--- config.mk ---
export PLATFORM = ihp-sg13g2
export DESIGN_NAME = elevator_call_register
export DESIGN_NICKNAME = d
export VERILOG_FILES = /design/src/rtl/elevator_call_register.sv
export SDC_FILE = /design/constraint.sdc
export NUM_CORES = 1
export LEC_CHECK = 0
export ABC_CLOCK_PERIOD_IN_PS = 10880
export BUFFER_PORTS_ARGS = -buffer_cell sg13g2_buf_2
export CAP_MARGIN = 10
export CORE_MARGIN = 24
export CORE_UTILIZATION = 65
export CTS_CLUSTER_DIAMETER = 40
export DETAILED_ROUTE_END_ITERATION = 16
export GPL_TIMING_DRIVEN = 0
export PLACE_DENSITY = 0.87
export SETUP_SLACK_MARGIN = 0.5
export SYNTH_ARGS = -nofsm -noshare
export SYNTH_HDL_FRONTEND = slang
export SYNTH_SLANG_ARGS = --single-unit
export TNS_END_PERCENT = 30
--- constraint.sdc ---
create_clock -name clk -period 10.88 [get_ports clk]
set_input_delay 2.176 -clock clk [delete_from_list [all_inputs] [get_ports clk]]
set_output_delay 2.176 -clock clk [all_outputs]
set_load 0.01 [all_outputs]
--- src/rtl/elevator_call_register.sv ---
// elevator_call_register: hall/car button front end for the 3-floor elevator
// controller. Each raw button is synchronised, debounced and turned into a
// sticky request that holds until the controller stops with its door open at
// the request's floor.
// Optional build macro SVC_COUNT_EN adds a saturating service-event counter
// (svc_count) with a synchronous clear (svc_count_clr).
module elevator_call_register #(
    parameter int unsigned DEBOUNCE_CYCLES = 4,
    parameter int unsigned CNT_W           = 16
) (
    input  logic       clk,
    input  logic       rst,
    input  logic [6:0] btn_raw,
    input  logic [1:0] current_flr,
    input  logic       is_door_close,
    input  logic       is_moving,
`ifdef SVC_COUNT_EN
    input  logic       svc_count_clr,
    output logic [7:0] svc_count,
`endif
    output logic [6:0] pending,
    output logic       any_pending,
    output logic       svc_pulse
);

    localparam int unsigned      NB       = 7;
    localparam logic [CNT_W-1:0] CNT_LAST = CNT_W'(DEBOUNCE_CYCLES - 1);

    logic [NB-1:0]    sync1_q, sync2_q;
    logic [NB-1:0]    stable_q, stable_d;
    logic [CNT_W-1:0] cnt_q [NB];
    logic [CNT_W-1:0] cnt_d [NB];
    logic [NB-1:0]    press_q, press_d;
    logic [NB-1:0]    pending_q, pending_d;
    logic             any_pending_q;
    logic             svc_pulse_q, svc_pulse_d;
    logic [NB-1:0]    clr_mask;

    // Two-flop synchroniser on every raw button.
    always_ff @(posedge clk or posedge rst) begin
        if (rst) begin
            sync1_q <= '0;
            sync2_q <= '0;
        end else begin
            sync1_q <= btn_raw;
            sync2_q <= sync1_q;
        end
    end

    // Debounce: stable flips after DEBOUNCE_CYCLES consecutive differing edges;
    // a 0->1 flip is flagged as a press for the following cycle.
    always_comb begin
        stable_d = stable_q;
        press_d  = '0;
        for (int unsigned i = 0; i < NB; i++) begin
            cnt_d[i] = '0;
            if (sync2_q[i] != stable_q[i]) begin
                if (cnt_q[i] == CNT_LAST) begin
                    stable_d[i] = ~stable_q[i];
                    press_d[i]  = sync2_q[i];
                end else begin
                    cnt_d[i] = cnt_q[i] + CNT_W'(1);
                end
            end
        end
    end

    // Debounce state, counters and press register.
    always_ff @(posedge clk or posedge rst) begin
        if (rst) begin
            stable_q <= '0;
            press_q  <= '0;
            for (int unsigned i = 0; i < NB; i++) begin
                cnt_q[i] <= '0;
            end
        end else begin
            stable_q <= stable_d;
            press_q  <= press_d;
            for (int unsigned i = 0; i < NB; i++) begin
                cnt_q[i] <= cnt_d[i];
            end
        end
    end

    // Service clear mask and next request state; a clear beats a same-cycle press.
    always_comb begin
        clr_mask = '0;
        if (!is_door_close && !is_moving) begin
            unique case (current_flr)
                2'd0:    clr_mask = 7'b0010001;
                2'd1:    clr_mask = 7'b0100110;
                2'd2:    clr_mask = 7'b1001000;
                default: clr_mask = '0;
            endcase
        end
        pending_d   = (pending_q | press_q) & ~clr_mask;
        svc_pulse_d = |(pending_q & clr_mask);
    end

    // Request, summary and service-pulse registers.
    always_ff @(posedge clk or posedge rst) begin
        if (rst) begin
            pending_q     <= '0;
            any_pending_q <= 1'b0;
            svc_pulse_q   <= 1'b0;
        end else begin
            pending_q     <= pending_d;
            any_pending_q <= |pending_d;
            svc_pulse_q   <= svc_pulse_d;
        end
    end

    assign pending     = pending_q;
    assign any_pending = any_pending_q;
    assign svc_pulse   = svc_pulse_q;

`ifdef SVC_COUNT_EN
    logic [7:0] svc_count_q;

    // Counts service events, saturating at 255; counting on the same edge that
    // raises svc_pulse lets a clear issued alongside a service leave zero.
    always_ff @(posedge clk or posedge rst) begin
        if (rst) begin
            svc_count_q <= '0;
        end else if (svc_count_clr) begin
            svc_count_q <= '0;
        end else if (svc_pulse_d && (svc_count_q != 8'hFF)) begin
            svc_count_q <= svc_count_q + 8'd1;
        end
    end

    assign svc_count = svc_count_q;
`endif

endmodule

==> insert_results.sql, run 1 <==
INSERT INTO impl_metrics (metric_group, metric, value, unit) VALUES
('worst_setup_path', 'criticalPathCategory', 'input pin to async pin', ''),
('clocking', 'clk-insertion-delay-late', '0.36', 'ns'),
('grt', 'grt_pass1_wl', '34560', 'um'),
('yosys', 'synth_simple_gate_area_frac', '0.2404', ''),
('floorplanning', 'fp.coreArea', '0.01894', 'sq mm'),
('power', 'pwr_density_cell', '114.4', 'mW/mm^2'),
('final_layout', 'final_layout_size_suffix_gt1_frac', '0.1066', ''),
('drt', 'wl_metal3', '8015', 'um'),
('clocking', 'tritoncts', 'built', ''),
('final_layout', 'finish.net_count', '811', ''),
('clocking', 'cts-htree-levels', '5', ''),
('placement', 'dp_worst_setup_slack', '7.568', 'ns'),
('worst_setup_path', 'worst-path-max-fanout', '8', ''),
('outcome', 'violations', 'fanout limit', ''),
('timing', 'max_slew.worst_pin.slew', '0.3503', 'ns'),
('final_layout', 'antenna-diode-count', '0', ''),
('grt', 'via_count_of_the_first_global_routing_pass', '5306', ''),
('drt', 'vias_per_std_cell', '6.770', ''),
('floorplanning', 'rows', '36', ''),
('placement', 'place.gp.congestion', '0.4921', ''),
('floorplanning', 'die_w', '187.3', 'um'),
('yosys', 'synth.mux.area_fraction', '0.01583', ''),
('drt', 'ant_nets', '0', ''),
('final_layout', 'area_delta_synth_final', '16.34', '%'),
('clocking', 'post-cts-setup-buffer-count', '0', ''),
('timing', 'maxSlewViolCount', '0', ''),
('job', 'timing.max_cap.violations', '0', ''),
('yosys', 'number_of_unique_standard_cell_types_used_by_synthesis', '26', ''),
('drt', 'dr_total_vias', '5463', ''),
('yosys', 'synth_compound_gate_area_share', '0.02850', ''),
('timing', 'maxSlewHeadroom', '0.8603', ''),
('hold_path', 'worst_min_delay_path_category', 'flop to flop', ''),
('yosys', 'syn-instance-count', '684', ''),
('yosys', 'synth_sequential_area_ratio', '0.5790', ''),
('placement', 'portBuffers', '21', ''),
('worst_setup_path', 'r2r.worst_path.cells', '6', ''),
('timing', 'final_report_setup_violation_count', '0', ''),
('timing', 'timing.final.crit_share', '0.2742', ''),
('drt', 'metal2Wirelength', '11840', 'um'),
('worst_setup_path', 'capturing_element_type_of_the_critical_path', 'async pin', ''),
('power', 'power_leakage', '0.3815', 'uW'),
('worst_setup_path', 'cp_cell_sequence', 'buf_2 > inv_1 > buf_1 > buf_1 > buf_1 > buf_1', ''),
('timing', 'fin_ws', '7.897', 'ns'),
('worst_setup_path', 'crit_top_cell', 'sg13g2_buf_1', ''),
('worst_setup_path', 'crit_required', '11.05', 'ns'),
('worst_setup_path', 'crit_arrival', '3.16', 'ns'),
('floorplanning', 'boundaryPins', '22', ''),
('power', 'vdd.ir_drop.worst', '1553', 'uV'),
('outcome', 'run_status', 'finished, violations left', ''),
('timing', 'drv_fanout', '1', ''),
('worst_setup_path', 'setup.worst_path.start', 'rst', ''),
('clocking', 'cts_hold_buffers', '0', ''),
('worst_setup_path', 'rrSetupSlack', '9.55', 'ns'),
('drt', 'routed_wl', '21220', 'um'),
('drt', 'route.detailed.drc', '0', ''),
('worst_setup_path', 'critical-path-max-stage-delay', '0.27', 'ns'),
('timing', 'finalHoldViolations', '0', ''),
('floorplanning', 'n_tap_cell', '0', ''),
('grt', 'grt.overflow.total', '0', ''),
('yosys', 'synth_seq_cells', '149', ''),
('worst_setup_path', 'rr_endpoint', 'cnt_q[63]$_DFF_PP0_', ''),
('floorplanning', 'start_util', '0.6655', ''),
('yosys', 'synth_area_per_cell', '18.43', 'sq um'),
('power', 'power.total', '1678', 'uW'),
('placement', 'hpwl', '13610', 'um'),
('timing', 'timing.setup.tns', '0', 'ns'),
('hold_path', 'holdPathStages', '0', ''),
('grt', 'grt_antenna_before_repair', '0', ''),
('clocking', 'worst_setup_hold_path_clk_slew', '0.02', 'ns'),
('yosys', 'synth_xor_xnor_area_share', '0.1002', ''),
('grt', 'pin_count_of_the_biggest_net_entering_global_routing', '17', '');
[power breakdown]
group | internal (uW) | switching, uW
clock | 438 | 190
sequential | 824 | 39.6
combinational | 76.8 | 108
total | 1340 | 338
[metrics by stage]
step	utilization	std cells	hold WS (ns)	area [sq um]
2_1_floorplan	-	684	0.1836	12610
3_3_place_gp	0.6756	705	0.1858	12800
3_5_place_dp	0.6917	747	0.1842	13100
4_1_cts	0.7742	807	0.1885	14670
5_1_grt	0.7742	807	0.1917	14670
6_report	0.7742	807	0.1891	14670
[kinds of logic after synthesis]
group	Yosys count
AND/OR/NAND/NOR	337
flip-flops	149
XOR/XNOR	87
buffers and inverters	64
AO/OA/AOI/OAI	36
multiplexers	11
[worst max-delay path: cells and delay by family]
kind | cells | cell delay (ns)
buffers and inverters | 6 | 0.98
[cell usage after synthesis]
cell / instances / share of area
sg13g2_xor2_1: 23 / 0.026
sg13g2_and3_1: 1 / 0.0010
sg13g2_nand2b_1: 9 / 0.0065
sg13g2_or3_1: 2 / 0.0020
sg13g2_nor3_1: 42 / 0.030
sg13g2_dfrbpq_1: 149 / 0.58
sg13g2_buf_4: 4 / 0.0046
sg13g2_mux2_1: 11 / 0.016
sg13g2_o21ai_1: 16 / 0.012
sg13g2_xnor2_1: 64 / 0.074
sg13g2_or2_1: 1 / 0.00072
sg13g2_nor2_1: 117 / 0.067
sg13g2_and2_1: 10 / 0.0072
sg13g2_a21oi_1: 11 / 0.0079
sg13g2_nand4_1: 23 / 0.020
sg13g2_a21o_1: 9 / 0.0091
sg13g2_nand3b_1: 3 / 0.0030
sg13g2_inv_1: 29 / 0.013
sg13g2_buf_1: 23 / 0.013
sg13g2_nand2_1: 34 / 0.020
sg13g2_nor4_2: 4 / 0.0069
sg13g2_nand3_1: 31 / 0.022
sg13g2_nor2b_1: 11 / 0.0079
sg13g2_nor4_1: 37 / 0.032
sg13g2_and4_1: 12 / 0.014
sg13g2_buf_2: 8 / 0.0058
[placed cells by master, fill, tap and decap left out, drive strengths merged]
cell type  instances
or3                2
buf              147
nand4             23
xnor2             64
nor3              42
dfrbpq           149
and2              10
nand2b             9
mux2              11
nand3             31
inv               40
nor2             117
and4              12
o21ai             16
xor2              23
a21o               9
or2                1
and3               1
nand3b             3
nor4              41
nor2b             11
nand2             34
a21oi             11
[worst min-delay path by stage]
stage / start / endpoint / slack, ns
after floorplan: sync1_q[0]$_DFF_PP0_ / sync2_q[0]$_DFF_PP0_ / 0.18
after global placement: sync1_q[1]$_DFF_PP0_ / sync2_q[1]$_DFF_PP0_ / 0.19
after detailed placement: sync1_q[4]$_DFF_PP0_ / sync2_q[4]$_DFF_PP0_ / 0.18
after CTS: sync1_q[4]$_DFF_PP0_ / sync2_q[4]$_DFF_PP0_ / 0.19
after global routing: sync1_q[4]$_DFF_PP0_ / sync2_q[4]$_DFF_PP0_ / 0.19
final: sync1_q[4]$_DFF_PP0_ / sync2_q[4]$_DFF_PP0_ / 0.19
[registers in the layout, indices dropped and copies added (netlist names)]
register     flops
any_pending      1
cnt_q          112
pending          7
press_q          7
stable_q         7
svc_pulse        1
sync1_q          7
sync2_q          7
[per-layer routing]
metal	track usage	part of all wire	up-vias
Metal1	-	-	2684
Metal2	0.2285	0.56	2528
Metal3	0.1062	0.38	251
Metal4	0.004364	0.064	0
Metal5	0	0	-
[cell type report]
cell class / count / area [sq um]
clock inverter: 11 / 59.88
clock buffer: 49 / 1504
inverter: 29 / 157.9
sequential: 149 / 7299
timing repair buffer: 63 / 495.3
multi-input combinational: 471 / 4852
buffer: 35 / 297.6
fill: 690 / 4277
Power figures use the tool's default switching activity.
==> run 2: changes to the inputs <==
--- a/config.mk
+++ b/config.mk
@@ -5,15 +5,15 @@
 export SDC_FILE = /design/constraint.sdc
 export NUM_CORES = 1
 export LEC_CHECK = 0
-export ABC_CLOCK_PERIOD_IN_PS = 10880
+export ABC_CLOCK_PERIOD_IN_PS = 2800
 export BUFFER_PORTS_ARGS = -buffer_cell sg13g2_buf_2
 export CAP_MARGIN = 10
 export CORE_MARGIN = 24
-export CORE_UTILIZATION = 65
+export CORE_UTILIZATION = 61
 export CTS_CLUSTER_DIAMETER = 40
 export DETAILED_ROUTE_END_ITERATION = 16
 export GPL_TIMING_DRIVEN = 0
-export PLACE_DENSITY = 0.87
+export PLACE_DENSITY = 0.82
 export SETUP_SLACK_MARGIN = 0.5
 export SYNTH_ARGS = -nofsm -noshare
 export SYNTH_HDL_FRONTEND = slang
==> constraint.sdc (replaced) <==
create_clock -name clk -period 2.8 [get_ports clk]
set_input_delay 0.56 -clock clk [delete_from_list [all_inputs] [get_ports clk]]
set_output_delay 0.56 -clock clk [all_outputs]
set_load 0.01 [all_outputs]
==> insert_results.sql, run 2 (same netlist as run 1, synthesis figures left out) <==
INSERT INTO impl_metrics (metric_group, metric, value, unit) VALUES
('final_layout', 'layout_commonest_cell', 'sg13g2_dfrbpq_1', ''),
('worst_setup_path', 'cell_with_the_largest_stage_delay_on_the_worst_path', 'sg13g2_nor4_1', ''),
('timing', 'maxSlewHeadroom', '0.8423', ''),
('final_layout', 'area_delta_synth_final', '16.41', '%'),
('floorplanning', 'die_w', '191.8', 'um'),
('clocking', 'cts-root-to-sink-buffers', '3', ''),
('drt', 'post_drt_wl_per_cell', '24.82', 'um'),
('final_layout', 'final_cell_mix', '149 x sg13g2_dfrbpq_1, 117 x sg13g2_nor2_1, 66 x sg13g2_buf_1', ''),
('floorplanning', 'fp.coreArea', '0.02007', 'sq mm'),
('power', 'power_leakage', '0.4478', 'uW'),
('timing', 'timing.setup.tns', '0', 'ns'),
('timing', 'finalHoldViolations', '0', ''),
('timing', 'max_slew.worst_pin.slew', '0.3954', 'ns'),
('placement', 'hpwl', '14050', 'um'),
('floorplanning', 'rows', '37', ''),
('timing', 'fmaxAchievable', '744.0', 'MHz'),
('clocking', 'cts_hold_buffers', '0', ''),
('worst_setup_path', 'critical-path-max-stage-delay', '0.35', 'ns'),
('drt', 'ant_nets', '0', ''),
('worst_setup_path', 'worst-path-max-fanout', '5', ''),
('final_layout', 'finish.net_count', '812', ''),
('placement', 'portBuffers', '21', ''),
('drt', 'routed_wl', '20050', 'um'),
('clocking', 'total_clock_buffers_created_by_cts', '49', ''),
('final_layout', 'antenna-diode-count', '0', ''),
('timing', 'drv_fanout', '1', ''),
('outcome', 'violations', 'fanout limit', ''),
('clocking', 'cts_repair_resize_count', '0', ''),
('job', 'timing.max_cap.violations', '0', ''),
('timing', 'skew', '0.01164', 'ns'),
('worst_setup_path', 'crit_arrival', '1.57', 'ns'),
('floorplanning', 'chipHeight', '191.8', 'um'),
('grt', 'grt_antenna_before_repair', '0', ''),
('clocking', 'worst_setup_hold_path_clk_slew', '0.02', 'ns'),
('worst_setup_path', 'criticalPathCategory', 'input pin to flop', ''),
('grt', 'grt.overflow.total', '0', ''),
('final_layout', 'largest_register_ff_count', '112', ''),
('drt', 'route.detailed.drc', '0', ''),
('grt', 'grt.metal3_usage', '0.1068', ''),
('worst_setup_path', 'cp_cell_sequence', 'buf_2 > nor4_1 > nor2_1 > nor4_1 > nand4_1', ''),
('timing', 'maxSlewViolCount', '0', ''),
('floorplanning', 'start_util', '0.6280', ''),
('worst_setup_path', 'crit_top_cell', 'sg13g2_nor4_1', ''),
('power', 'vdd.ir_drop.worst', '5867', 'uV'),
('placement', 'place.gp.congestion', '0.4806', ''),
('drt', 'dr_total_vias', '5205', ''),
('final_layout', 'final_layout_size_suffix_gt1_frac', '0.1077', ''),
('grt', 'grt_use_metal4', '0.003537', ''),
('floorplanning', 'die-area', '0.03677', 'sq mm'),
('timing', 'timing.final.crit_share', '0.4800', ''),
('worst_setup_path', 'critical-path-top-delay-family', 'simple AND/OR/NAND/NOR gates', ''),
('grt', 'global_route.peak_usage_layer', 'Metal2', ''),
('timing', 'rsz0062_at_grt', 'no', ''),
('floorplanning', 'n_tap_cell', '0', ''),
('hold_path', 'worst_min_delay_path_category', 'flop to flop', ''),
('clocking', 'cts-htree-levels', '5', ''),
('clocking', 'post-cts-setup-buffer-count', '0', ''),
('worst_setup_path', 'crit_required', '3.02', 'ns'),
('worst_setup_path', 'worst_setup_path_start_kind', 'input pin', ''),
('power', 'power.total', '6494', 'uW'),
('final_layout', 'regMostFlops', 'cnt_q', ''),
('grt', 'via_count_of_the_first_global_routing_pass', '5236', ''),
('grt', 'groute.layer.metal2.usage', '0.2030', ''),
('power', 'pwr_density_cell', '442.5', 'mW/mm^2'),
('outcome', 'run_status', 'finished, violations left', ''),
('grt', 'grt_pass1_wl', '32950', 'um'),
('grt', 'grt_use_total', '0.07549', ''),
('clocking', 'clk-insertion-delay-late', '0.37', 'ns'),
('drt', 'drt-initial-drc-count', '279', ''),
('timing', 'post-route-min-period', '1.344', 'ns'),
('worst_setup_path', 'capturing_element_type_of_the_critical_path', 'flop', ''),
('clocking', 'clkSinkCount', '149', ''),
('drt', 'drtPass1Iterations', '4', ''),
('clocking', 'clockRootBuffer', 'sg13g2_buf_8', ''),
('floorplanning', 'boundaryPins', '22', ''),
('clocking', 'tritoncts', 'built', ''),
('worst_setup_path', 'wp_buf_inv', '1', ''),
('drt', 'vias_per_std_cell', '6.442', ''),
('grt', 'pin_count_of_the_biggest_net_entering_global_routing', '17', ''),
('timing', 'final_report_setup_violation_count', '0', '');
run 2: cell count changes in the layout (fill, tap and decap cells not counted), sizes merged:
cell,delta
buf,+1
run 2: layer usage:
layer   vias to the layer above  wire length (um)
Metal2                     2399             11500
Metal1                     2689                 -
Metal3                      117              7873
Metal4                        0               677
Metal5                        -                 0
run 2: worst paths after layout:
check / slack (ns) / endpoint / startpoint / depth (start not counted)
max: 1.46 / any_pending$_DFF_PP0_ / current_flr[1] / 5
min: 0.19 / sync2_q[6]$_DFF_PP0_ / sync1_q[6]$_DFF_PP0_ / 0
max reg2reg: 1.50 / cnt_q[63]$_DFF_PP0_ / cnt_q[50]$_DFF_PP0_ / 6
min reg2reg: 0.19 / sync2_q[6]$_DFF_PP0_ / sync1_q[6]$_DFF_PP0_ / 0
max in group asynchronous: 1.52 / cnt_q[83]$_DFF_PP0_ / rst / 6
min in group asynchronous: 0.58 / cnt_q[9]$_DFF_PP0_ / rst / 3
run 2: power by group:
| group | switching [uW] | internal (uW) |
|---|---|---|
| clock network | 742 | 1700 |
| registers | 144 | 3200 |
| logic | 402 | 299 |
run 2: per-stage QoR:
stage	hold slack, ns	utilization	cells	instance area, sq um	setup slack, ns
after floorplan	0.1836	-	684	12610	0.7362
after global placement	0.1859	0.6376	705	12800	0.2453
after detailed placement	0.1868	0.6532	748	13110	1.043
after CTS	0.1932	0.7311	808	14670	1.429
after global routing	0.1984	0.7311	808	14670	1.381
final	0.1922	0.7311	808	14670	1.456
run 2: area by class of cell:
cell class                      instances  area (sq um)
Clock buffer                           49          1504
Buffer                                 35         297.6
Clock inverter                         11         59.88
Multi-Input combinational cell        471          4852
Timing Repair Buffer                   64         502.6
Fill cell                             789          5398
Inverter                               29         159.7
Sequential cell                       149          7299
==> run 3: changes to the inputs <==
--- a/config.mk
+++ b/config.mk
@@ -5,7 +5,7 @@
 export SDC_FILE = /design/constraint.sdc
 export NUM_CORES = 1
 export LEC_CHECK = 0
-export ABC_CLOCK_PERIOD_IN_PS = 2800
+export ABC_CLOCK_PERIOD_IN_PS = 1350
 export BUFFER_PORTS_ARGS = -buffer_cell sg13g2_buf_2
 export CAP_MARGIN = 10
 export CORE_MARGIN = 24
==> constraint.sdc (replaced) <==
create_clock -name clk -period 1.35 [get_ports clk]
set_input_delay 0.27 -clock clk [delete_from_list [all_inputs] [get_ports clk]]
set_output_delay 0.27 -clock clk [all_outputs]
set_load 0.01 [all_outputs]
==> insert_results.sql, run 3 (same netlist as run 1, synthesis figures left out) <==
INSERT INTO impl_metrics (metric_group, metric, value, unit) VALUES
('clocking', 'worst_setup_hold_path_clk_slew', '0.03', 'ns'),
('timing', 'maxSlewViolCount', '0', ''),
('timing', 'finalHoldViolations', '0', ''),
('final_layout', 'finish.net_count', '922', ''),
('hold_path', 'worst_min_delay_path_category', 'input pin to flop', ''),
('drt', 'wl_metal3', '10550', 'um'),
('final_layout', 'final_cell_area', '0.01718', 'sq mm'),
('grt', 'grt_pass1_wl', '37600', 'um'),
('floorplanning', 'die-area', '0.03677', 'sq mm'),
('drt', 'route.detailed.drc', '0', ''),
('final_layout', 'final_cell_mix', '108 x sg13g2_nor2_1, 94 x sg13g2_dfrbpq_1, 87 x sg13g2_buf_1', ''),
('floorplanning', 'n_tap_cell', '0', ''),
('placement', 'place.gp.congestion', '0.4791', ''),
('floorplanning', 'rows', '37', ''),
('final_layout', 'area_delta_synth_final', '36.27', '%'),
('grt', 'via_count_of_the_first_global_routing_pass', '5719', ''),
('grt', 'grt_antenna_before_repair', '0', ''),
('worst_setup_path', 'crit_arrival', '1.40', 'ns'),
('worst_setup_path', 'r2r.worst_path.cells', '8', ''),
('hold_path', 'holdPathStages', '2', ''),
('timing', 'final_report_setup_violation_count', '0', ''),
('placement', 'dpl_cell_area', '0.01311', 'sq mm'),
('final_layout', 'largest_register_ff_count', '112', ''),
('final_layout', 'multi_input_gate_area', '0.005490', 'sq mm'),
('final_layout', 'final_layout_size_suffix_gt1_frac', '0.3344', ''),
('hold_path', 'whs_endpoint', 'pending[6]$_DFF_PP0_', ''),
('clocking', 'clockRootBuffer', 'sg13g2_buf_8', ''),
('worst_setup_path', 'rr_endpoint', 'cnt_q[14]$_DFF_PP0_', ''),
('final_layout', 'fillerInstances', '554', ''),
('worst_setup_path', 'crit_required', '1.58', 'ns'),
('drt', 'amount_of_wire_on_metal4_after_detailed_routing', '2757', 'um'),
('final_layout', 'layout_commonest_cell', 'sg13g2_nor2_1', ''),
('grt', 'grt_use_total', '0.08694', ''),
('drt', 'drt-initial-drc-count', '594', ''),
('power', 'vdd.ir_drop.worst', '8949', 'uV'),
('floorplanning', 'die_w', '191.8', 'um'),
('timing', 'drv_fanout', '1', ''),
('drt', 'routed_wl', '30250', 'um'),
('worst_setup_path', 'capturing_element_type_of_the_critical_path', 'flop', ''),
('drt', 'post_drt_wl_per_cell', '32.95', 'um'),
('final_layout', 'antenna-diode-count', '0', ''),
('timing', 'post-route-min-period', '1.176', 'ns'),
('hold_path', 'timing.hold.worst.start', 'current_flr[1]', ''),
('floorplanning', 'start_util', '0.6280', ''),
('clocking', 'cts-root-to-sink-buffers', '3', ''),
('timing', 'rsz0062_at_grt', 'yes', ''),
('power', 'power_leakage', '0.3577', 'uW'),
('floorplanning', 'boundaryPins', '22', ''),
('worst_setup_path', 'rrSetupSlack', '0.17', 'ns'),
('floorplanning', 'fp.coreArea', '0.02007', 'sq mm'),
('drt', 'metal2Wirelength', '16930', 'um'),
('placement', 'hpwl', '13960', 'um'),
('clocking', 'clkSinkCount', '149', ''),
('clocking', 'clk-insertion-delay-late', '0.38', 'ns'),
('placement', 'portBuffers', '21', ''),
('clocking', 'tritoncts', 'built', ''),
('job', 'timing.max_cap.violations', '0', ''),
('timing', 'max_slew.worst_pin.slew', '0.2807', 'ns'),
('floorplanning', 'chipHeight', '191.8', 'um'),
('timing', 'final_hold_slack', '0.1505', 'ns'),
('drt', 'vias_per_std_cell', '6.894', ''),
('drt', 'ant_nets', '0', ''),
('worst_setup_path', 'worst-path-max-fanout', '4', ''),
('drt', 'dr_total_vias', '6329', ''),
('worst_setup_path', 'worst_setup_path_start_kind', 'flop', ''),
('timing', 'skew', '0.02155', 'ns'),
('clocking', 'total_clock_buffers_created_by_cts', '49', ''),
('outcome', 'run_status', 'finished, violations left', ''),
('timing', 'fmaxAchievable', '850.1', 'MHz'),
('power', 'pwr_density_cell', '858.2', 'mW/mm^2'),
('grt', 'pin_count_of_the_biggest_net_entering_global_routing', '17', ''),
('clocking', 'cts-htree-levels', '5', ''),
('grt', 'grt.overflow.total', '0', ''),
('timing', 'maxSlewHeadroom', '0.8880', ''),
('outcome', 'violations', 'fanout limit', ''),
('worst_setup_path', 'r2r-start', 'cnt_q[0]$_DFF_PP0_', ''),
('final_layout', 'area_of_all_sequential_standard_cells', '0.007399', 'sq mm'),
('drt', 'drtPass1Iterations', '5', ''),
('final_layout', 'regMostFlops', 'cnt_q', ''),
('worst_setup_path', 'criticalPathCategory', 'flop to flop', ''),
('timing', 'timing.final.crit_share', '0.8714', '');
## run 3: changes by cell type in the layout (fill, tap and decap cells not counted), moves of 7 or more
cell,change
sg13g2_nor2_2,+9
sg13g2_nor4_1,-32
sg13g2_buf_1,+21
sg13g2_dlygate4sd3_1,+7
sg13g2_buf_2,+28
sg13g2_nor3_1,-30
sg13g2_buf_4,+14
sg13g2_buf_8,+36
sg13g2_nor3_2,+30
sg13g2_nor2_1,-9
sg13g2_dfrbpq_1,-55
sg13g2_nor4_2,+32
sg13g2_dfrbpq_2,+55
## run 3: worst max path at each step
| stage | startpoint | to | slack, ns | depth (start not counted) |
|---|---|---|---|---|
| CTS | cnt_q[0]$_DFF_PP0_ | cnt_q[15]$_DFF_PP0_ | 0.30 | 6 |
| global route | cnt_q[56]$_DFF_PP0_ | cnt_q[62]$_DFF_PP0_ | 0.12 | 5 |
| global placement | current_flr[1] | any_pending$_DFF_PP0_ | -0.10 | 5 |
| floorplan | cnt_q[18]$_DFF_PP0_ | cnt_q[30]$_DFF_PP0_ | 0.33 | 6 |
| detailed placement | current_flr[1] | any_pending$_DFF_PP0_ | -0.11 | 5 |
| finish | cnt_q[0]$_DFF_PP0_ | cnt_q[14]$_DFF_PP0_ | 0.17 | 8 |
## run 3: timing repair
| item | CTS | global route |
|---|---|---|
| setup buffers | 53 | 51 |
| setup endpoints to repair | 176 | 188 |
| gates resized for setup | 145 | 129 |
| pin swaps | 59 | 59 |
| hold buffers | 7 | 0 |
| hold endpoints to repair | 7 | 0 |
## run 3: cell type report
class / instances / share of cell area
flip-flops and latches: 149 / 0.4307
multi-input cells: 471 / 0.3196
inverters: 29 / 0.009928
clock inverters: 11 / 0.003485
clock buffers: 49 / 0.08756
repair buffers: 174 / 0.1205
plain buffers: 35 / 0.02820
## run 3: metal layers
layer   up-vias  part of all wire  global-route usage
Metal1     2904                 -                   -
Metal2     3062              0.56              0.2402
Metal3      359              0.35              0.1173
Metal4        4             0.091            0.005001
Metal5        -           0.00033                   0
## run 3: power by group
group	total, uW	internal, uW	switching [uW]
Sequential	6970	6690	274
Combinational	2550	1290	1250
Clock	5230	3540	1690
Total	14700	11500	3220
## run 3: critical path: stages (launching register included)
cell	delay (ns)
sg13g2_dfrbpq_2	0.20
sg13g2_buf_8	0.08
sg13g2_nand4_1	0.13
sg13g2_buf_2	0.13
sg13g2_buf_2	0.08
sg13g2_buf_8	0.08
sg13g2_nor4_2	0.18
sg13g2_nand2_1	0.10
sg13g2_o21ai_1	0.06
## run 3: through the flow
| step | instances | setup TNS [ns] | utilization | setup WS [ns] | total power, uW |
|---|---|---|---|---|---|
| detailed placement | 747 | -0.3147 | 0.6533 | -0.1059 | 8417 |
| CTS | 867 | 0 | 0.7970 | 0.2956 | 14020 |
| finish | 918 | 0 | 0.8558 | 0.1736 | 14740 |
| global placement | 705 | -0.1040 | 0.6382 | -0.1040 | 8213 |
| global route | 918 | 0 | 0.8558 | 0.1219 | 15180 |
| floorplan | 684 | 0 | - | 0.3323 | 7856 |
